### src/rtl/repeat_id_pkg.sv
// Shared types and helpers for the repeated-pattern ID range scanner.
package repeat_id_pkg;

  localparam int W_DEFAULT      = 48;
  localparam int DIGITS_DEFAULT = 15;
  localparam int SUM_W_DEFAULT  = 64;
  localparam int CNT_W_DEFAULT  = 32;

  // Upper bound on digit count that the period table can describe.
  localparam int MAX_DIGITS = 31;

  typedef enum logic [2:0] {
    ST_IDLE   = 3'd0,
    ST_CONV   = 3'd1,
    ST_SCAN   = 3'd2,
    ST_DRAIN  = 3'd3,
    ST_RESULT = 3'd4
  } state_t;

  typedef enum logic {
    MODE_EXACT2   = 1'b0,
    MODE_ATLEAST2 = 1'b1
  } mode_t;

  typedef logic [3:0] bcd_digit_t;

  typedef bcd_digit_t [DIGITS_DEFAULT-1:0] digit_vec_t;

  // Divisor table: true when p is a proper divisor of an n-digit number's
  // length. The loop is over constant k, so with a constant p the table
  // collapses to a compare against n rather than a real divider.
  function automatic logic period_valid(input int n, input int p);
    logic r;
    r = 1'b0;
    for (int k = 2; k <= MAX_DIGITS; k++) begin
      if (k == n && p >= 1 && p < k && (k % p) == 0) r = 1'b1;
    end
    return r;
  endfunction

endpackage

### src/rtl/repeat_id_range_scanner_check.sv
// Combinational repeated-pattern detector over a BCD digit vector.
module repeat_pattern_check
  import repeat_id_pkg::*;
#(
  parameter int DIGITS = DIGITS_DEFAULT
) (
  input  bcd_digit_t [DIGITS-1:0] digits,
  input  mode_t                   mode,
  output logic                    hit
);

  int   n;
  logic any_p;
  logic half_p;
  logic ok;

  // Find the significant length, then test every proper period of it.
  always_comb begin
    n      = 1;
    any_p  = 1'b0;
    half_p = 1'b0;
    ok     = 1'b0;
    for (int i = 1; i < DIGITS; i++) begin
      if (digits[i] != 4'd0) n = i + 1;
    end
    for (int p = 1; p < DIGITS; p++) begin
      ok = period_valid(n, p);
      for (int i = p; i < DIGITS; i++) begin
        if (i < n && digits[i] != digits[i-p]) ok = 1'b0;
      end
      if (ok) any_p = 1'b1;
      if (ok && (2 * p) == n) half_p = 1'b1;
    end
    hit = (mode == MODE_ATLEAST2) ? any_p : half_p;
  end

endmodule

### src/rtl/repeat_id_range_scanner.sv
// Streaming range scanner: converts the range start to BCD once, then walks
// the range one ID per cycle, summing and counting repeated-pattern IDs.
//
// state  | meaning
// IDLE   | waiting for a range; in_ready high
// CONV   | double-dabble of start into BCD, W cycles
// SCAN   | one ID per cycle into the checker stage
// DRAIN  | retire the last registered checker result
// RESULT | out_valid high, result held until out_ready
module repeat_id_range_scanner
  import repeat_id_pkg::*;
#(
  parameter int W      = W_DEFAULT,
  parameter int DIGITS = DIGITS_DEFAULT,
  parameter int SUM_W  = SUM_W_DEFAULT,
  parameter int CNT_W  = CNT_W_DEFAULT
) (
  input  logic             clock,
  input  logic             reset,
  input  logic             clear,
  input  logic             in_valid,
  output logic             in_ready,
  input  logic [W-1:0]     in_start,
  input  logic [W-1:0]     in_end,
  input  logic             in_mode,
  output logic             out_valid,
  input  logic             out_ready,
  output logic [SUM_W-1:0] out_sum,
  output logic [CNT_W-1:0] out_cnt,
  output logic [SUM_W-1:0] total_sum,
  output logic [CNT_W-1:0] total_cnt,
  output logic             busy
);

  localparam int CW = $clog2(W);

  state_t                  state;
  state_t                  state_nx;
  logic [W-1:0]            end_q;
  logic [W-1:0]            cur_q;
  logic [W-1:0]            sh_q;
  mode_t                   mode_q;
  bcd_digit_t [DIGITS-1:0] bcd_q;
  bcd_digit_t [DIGITS-1:0] bcd_dd;
  bcd_digit_t [DIGITS-1:0] bcd_inc;
  logic [CW-1:0]           conv_cnt_q;
  logic                    hit_c;
  logic                    hit_q;
  logic [W-1:0]            id_q;
  logic                    tot_pend_q;
  logic [SUM_W-1:0]        range_sum_q;
  logic [CNT_W-1:0]        range_cnt_q;
  logic                    accept;
  logic                    at_end;
  logic                    conv_done;
  logic                    inc_carry;

  assign accept    = (state == ST_IDLE) && in_valid;
  assign at_end    = (cur_q == end_q);
  assign conv_done = (conv_cnt_q == '0);

  // State register.
  always_ff @(posedge clock or posedge reset) begin
    if (reset) state <= ST_IDLE;
    else       state <= state_nx;
  end

  // Next-state logic.
  always_comb begin
    state_nx = state;
    case (state)
      ST_IDLE:   if (in_valid) state_nx = (in_start > in_end) ? ST_RESULT : ST_CONV;
      ST_CONV:   if (conv_done) state_nx = ST_SCAN;
      ST_SCAN:   if (at_end) state_nx = ST_DRAIN;
      ST_DRAIN:  state_nx = ST_RESULT;
      ST_RESULT: if (out_ready) state_nx = ST_IDLE;
      default:   state_nx = ST_IDLE;
    endcase
  end

  // Handshake and status outputs decoded from state.
  always_comb begin
    in_ready  = (state == ST_IDLE);
    out_valid = (state == ST_RESULT);
    busy      = (state != ST_IDLE);
  end

  // One double-dabble step: add-3 on digits >= 5, then shift left with the
  // next binary bit entering digit 0. The low 3 bits of d+3 equal d[2:0]+3
  // mod 8, and the bit shifted into the next digit is simply d >= 5.
  always_comb begin
    for (int i = 0; i < DIGITS; i++) begin
      bcd_dd[i][3:1] = (bcd_q[i] >= 4'd5) ? (bcd_q[i][2:0] + 3'd3) : bcd_q[i][2:0];
      if (i == 0) bcd_dd[i][0] = sh_q[W-1];
      else        bcd_dd[i][0] = (bcd_q[i-1] >= 4'd5);
    end
  end

  // Decimal increment with a ripple carry across digits.
  always_comb begin
    inc_carry = 1'b1;
    for (int i = 0; i < DIGITS; i++) begin
      bcd_inc[i] = bcd_q[i];
      if (inc_carry) begin
        if (bcd_q[i] == 4'd9) begin
          bcd_inc[i] = 4'd0;
        end else begin
          bcd_inc[i] = bcd_q[i] + 4'd1;
          inc_carry  = 1'b0;
        end
      end
    end
  end

  // Range latch, BCD conversion and the lockstep binary/BCD cursor.
  always_ff @(posedge clock or posedge reset) begin
    if (reset) begin
      end_q      <= '0;
      cur_q      <= '0;
      sh_q       <= '0;
      mode_q     <= MODE_EXACT2;
      bcd_q      <= '0;
      conv_cnt_q <= '0;
    end else begin
      case (state)
        ST_IDLE: begin
          if (in_valid) begin
            end_q      <= in_end;
            mode_q     <= mode_t'(in_mode);
            cur_q      <= in_start;
            sh_q       <= in_start;
            bcd_q      <= '0;
            conv_cnt_q <= CW'(W - 1);
          end
        end
        ST_CONV: begin
          bcd_q <= bcd_dd;
          sh_q  <= sh_q << 1;
          if (!conv_done) conv_cnt_q <= conv_cnt_q - 1'b1;
        end
        ST_SCAN: begin
          if (!at_end) begin
            cur_q <= cur_q + 1'b1;
            bcd_q <= bcd_inc;
          end
        end
        default: ;
      endcase
    end
  end

  repeat_pattern_check #(
    .DIGITS (DIGITS)
  ) u_check (
    .digits (bcd_q),
    .mode   (mode_q),
    .hit    (hit_c)
  );

  // Checker pipeline stage; only SCAN cycles can produce a hit.
  always_ff @(posedge clock or posedge reset) begin
    if (reset) begin
      hit_q <= 1'b0;
      id_q  <= '0;
    end else begin
      hit_q <= (state == ST_SCAN) && hit_c;
      id_q  <= cur_q;
    end
  end

  // Per-range accumulators, cleared when a new range is accepted.
  always_ff @(posedge clock or posedge reset) begin
    if (reset) begin
      range_sum_q <= '0;
      range_cnt_q <= '0;
    end else if (accept) begin
      range_sum_q <= '0;
      range_cnt_q <= '0;
    end else if (hit_q) begin
      range_sum_q <= range_sum_q + SUM_W'(id_q);
      range_cnt_q <= range_cnt_q + 1'b1;
    end
  end

  // Marks the first RESULT cycle so the totals are updated exactly once.
  always_ff @(posedge clock or posedge reset) begin
    if (reset) tot_pend_q <= 1'b0;
    else       tot_pend_q <= (state != ST_RESULT) && (state_nx == ST_RESULT);
  end

  // Running totals; a coincident clear drops that range's contribution.
  always_ff @(posedge clock or posedge reset) begin
    if (reset) begin
      total_sum <= '0;
      total_cnt <= '0;
    end else if (clear) begin
      total_sum <= '0;
      total_cnt <= '0;
    end else if (tot_pend_q) begin
      total_sum <= total_sum + range_sum_q;
      total_cnt <= total_cnt + range_cnt_q;
    end
  end

  assign out_sum = range_sum_q;
  assign out_cnt = range_cnt_q;

endmodule

### config.mk
export PLATFORM = ihp-sg13g2
export DESIGN_NAME = repeat_id_range_scanner
export DESIGN_NICKNAME = d
export VERILOG_FILES = /design/src/rtl/repeat_id_pkg.sv /design/src/rtl/repeat_id_range_scanner_check.sv /design/src/rtl/repeat_id_range_scanner.sv
export SDC_FILE = /design/constraint.sdc
export NUM_CORES = 2
export LEC_CHECK = 0
export BUFFER_PORTS_ARGS = -buffer_cell sg13g2_buf_2
export CORE_MARGIN = 25
export CORE_UTILIZATION = 50
export DETAILED_ROUTE_END_ITERATION = 10
export PLACE_DENSITY = 0.79
export SLEW_MARGIN = 5
export SYNTH_ARGS = -nofsm -noshare
export SYNTH_HDL_FRONTEND = slang
export SYNTH_SLANG_ARGS = --single-unit
export TNS_END_PERCENT = 5
### constraint.sdc
create_clock -name clock -period 12.1 [get_ports clock]
set_input_delay 2.42 -clock clock [delete_from_list [all_inputs] [get_ports clock]]
set_output_delay 2.42 -clock clock [all_outputs]
set_load 0.005 [all_outputs]
==> run metrics <==
Die Ht 402 um; drt drc 0; TritonCTS Sinks 456; r2r startpoint out_sum[3]; Crit. End Element register; R2R setup slack 7.92 ns; GRT Total Usage 0.110; I/O Buffers a little under 300; Post-Synthesis Cells 4500; max_slew headroom 0.705; fillers roughly 6.7k; period utilization 0.370; Synth area leaders dfrbpq_1 (36%), xnor2_1 (11%), buf_1 (6.1%); worst skew pair latency 0.34 ns; Max Root-Sink Buffers 3; min Tclk post-route around 4.5 ns; antenna cells 0; Primary FF master, synth dfrbpq_1; setup bufs post-CTS 0; RSZ-0062 raised after global routing false; total I/O pin count approximately 300; FF-to-FF path depth 18; Post-Syn Area roughly 62000 um^2; Final Core Density 0.544; Max FO, Critical Path 8; crit start category primary input; post-CTS sizing 0; Buf/Inv on CP 1; number of synthesized register bits ~460; DR vias 31.2k; drt total wl 141000 um; CORE AREA 122000 um^2; PnR Total Power 0.00629 W; share of layout cells above drive strength 1 0.0838; Sequential Power Share 0.457; leakage around 3900 nW; f_max around 0.22 GHz; WHS Path Cells 0; worst-path cell chain buf_2 -> a21oi_1 -> or2_1 -> a21oi_1 -> o21ai_1 -> a21o_1 -> a21o_1 -> a21o_1 -> a21oi_1 -> o21ai_1 -> a21oi_1 -> o21ai_1 -> a221oi_1 -> a21o_1; setup TNS 0 ns; Logic pwr share 0.311; WP data required 12.31 ns; Worst-Margin Slew 0.739 ns; DP Wirelength roughly 110000 um; max cap viols 0; Final Slew Violations 0; Unique masters post-synth 34; NumNets Final 4774; Warnings, synthesis 1; switching share of total power 0.310; peak supply drop approximately 2700 uV; Arr. time, crit path roughly 4.7 ns; grt ovf 0; WS Path Type in -> reg; Die W 402 um; First-pass DRT Iterations 5; worst setup path start in_valid; most common cell in the netlist buf_1; largest net degree at the start of global routing 17; failing checks fanout limit; Via density between 6 and 7; hold_buf cts 0; Routed Antenna Nets 0; crit path to bcd_q[57]; status complete, but fails checks; Avg Inst Size Synth 13.8 um^2; Clk pwr share 0.231; WP depth 14; drt wl/cell 30.2 um; Placed Cells incl. Taps 4596; clock slew seen by the registers of the worst setup and hold paths 0.02 ns; synthesis-to-layout area growth 7.29%; clk root buf buf_16; cell-internal power 0.00433 W; Mapped Nets 4602; Sw Pwr 0.00195 W; initial DRC count 2397; post-synth top area share 0.361; cell accounting for the most synthesized area dfrbpq_1; Cell Count, Final, Fillers Out roughly 4.7k; die area ~160000 um^2; initial antenna violation count 0; Hold Path Class reg -> reg; H-tree depth 4; Worst path slowest cell a21o_1; Final Hold Violating Endpoints 0; CTS tree built; register area share after synthesis 0.361; max incr delay on CP around 0.25 ns; worst r2r dst total_sum[63]; Pwr Density roughly 95 nW/um^2; Num CTS Buffers between 70 and 80; max-fanout violation count 1; delay-heaviest family, CP compound AO/OA/AOI/OAI gates; setup violators final 0; Initial Util 0.507; top post-synthesis cells by count buf_1 (519), nor2_1 (471), dfrbpq_1 (456); global-route wire length before repair 213000 um; row cnt 92; worst clock skew 0.0230 ns; worst hold slack 0.235 ns; Tapcell Cnt 0; vias in the first global route 29.8k; gpl congestion a little under 0.6
==> stage by stage <==
stage                     setup WS [ns]  area, um^2
after floorplan                    1.81       61900
after global placement             7.40       62800
after detailed placement           7.34       62800
after CTS                          7.76       66400
after global routing               7.51       66400
final                              7.62       66400
==> cell type report <==
type / instances / area, um^2 / area share
multi-input combinational: 3255 / 33800 / 0.509
sequential: 456 / 22300 / 0.336
timing repair buffer: 706 / 5660 / 0.0852
clock buffer: 81 / 3670 / 0.0553
inverter: 179 / 974 / 0.0147
==> power by group through the flow <==
stage               Combinational (W)  Clock (W)  Sequential [W]
CTS                           0.00191    0.00146         0.00287
global route                  0.00212    0.00151         0.00291
global placement              0.00185          0         0.00288
floorplan                     0.00160          0         0.00273
finish                        0.00196    0.00145         0.00288
detailed placement            0.00190          0         0.00289
==> routing by layer <==
layer	GRT usage	wire length (um)
Metal2	0.254	66300
Metal3	0.189	67200
Metal4	0.00260	7180
Metal5	0.000402	378
==> logic make-up (layout without fill, tap and decap cells) <==
| group | Yosys count | after routing | share of synthesized area |
|---|---|---|---|
| and+or+nand+nor | 1614 | 1614 | 0.222 |
| AOI/OAI and AO/OA | 894 | 894 | 0.145 |
| buffers and inverters | 789 | 966 | 0.0936 |
| xor gates and xnor gates | 687 | 687 | 0.161 |
| DFF | 456 | 456 | 0.361 |
| muxes | 60 | 60 | 0.0176 |
==> cell usage in the layout, fill, tap and decap left out, types with 55 or more instances in the layout <==
cell      Yosys  routed
nor4_1       68      68
a21o_1       56      56
xor2_1      238     238
nand4_1     115     115
inv_1       179     179
a22oi_1     185     185
a221oi_1     65      65
and2_1       55      55
buf_2        68     296
mux2_1       60      60
xnor2_1     449     449
nand2b_1     85      85
nor2_1      471     471
nor2b_1      65      65
nand2_1     428     428
buf_1       519     410
buf_16        1      81
dfrbpq_1    456     456
nand3_1     110     110
a21oi_1     209     209
o21ai_1     379     379
nor3_1       71      71
==> worst min path at each step <==
stage,from,to,slack (ns)
2_1_floorplan,cur_q[10],id_q[10],0.19
3_3_place_gp,cur_q[4],id_q[4],0.23
3_5_place_dp,cur_q[4],id_q[4],0.24
4_1_cts,cur_q[4],id_q[4],0.21
5_1_grt,cur_q[11],id_q[11],0.20
6_report,cur_q[4],id_q[4],0.23
==> state kept, by name, indices dropped and copies added (netlist names) <==
signal,count
mode_q,1
state,3
tot_pend_q,1
hit_q,1
total_sum,64
id_q,48
conv_cnt_q,6
total_cnt,32
sh_q,48
out_sum,64
end_q,48
bcd_q,60
cur_q,48
out_cnt,32
==> worst register-to-register path: cells and delay by family, from the launching register on <==
kind | cells | stage delay (ns)
buffers and inverters | 1 | 0.19
XOR/XNOR | 1 | 0.14
flip-flops | 1 | 0.24
AO/OA/AOI/OAI | 12 | 3.02
AND/OR/NAND/NOR | 4 | 0.48
Note: power is estimated with default switching activity, not from simulation.
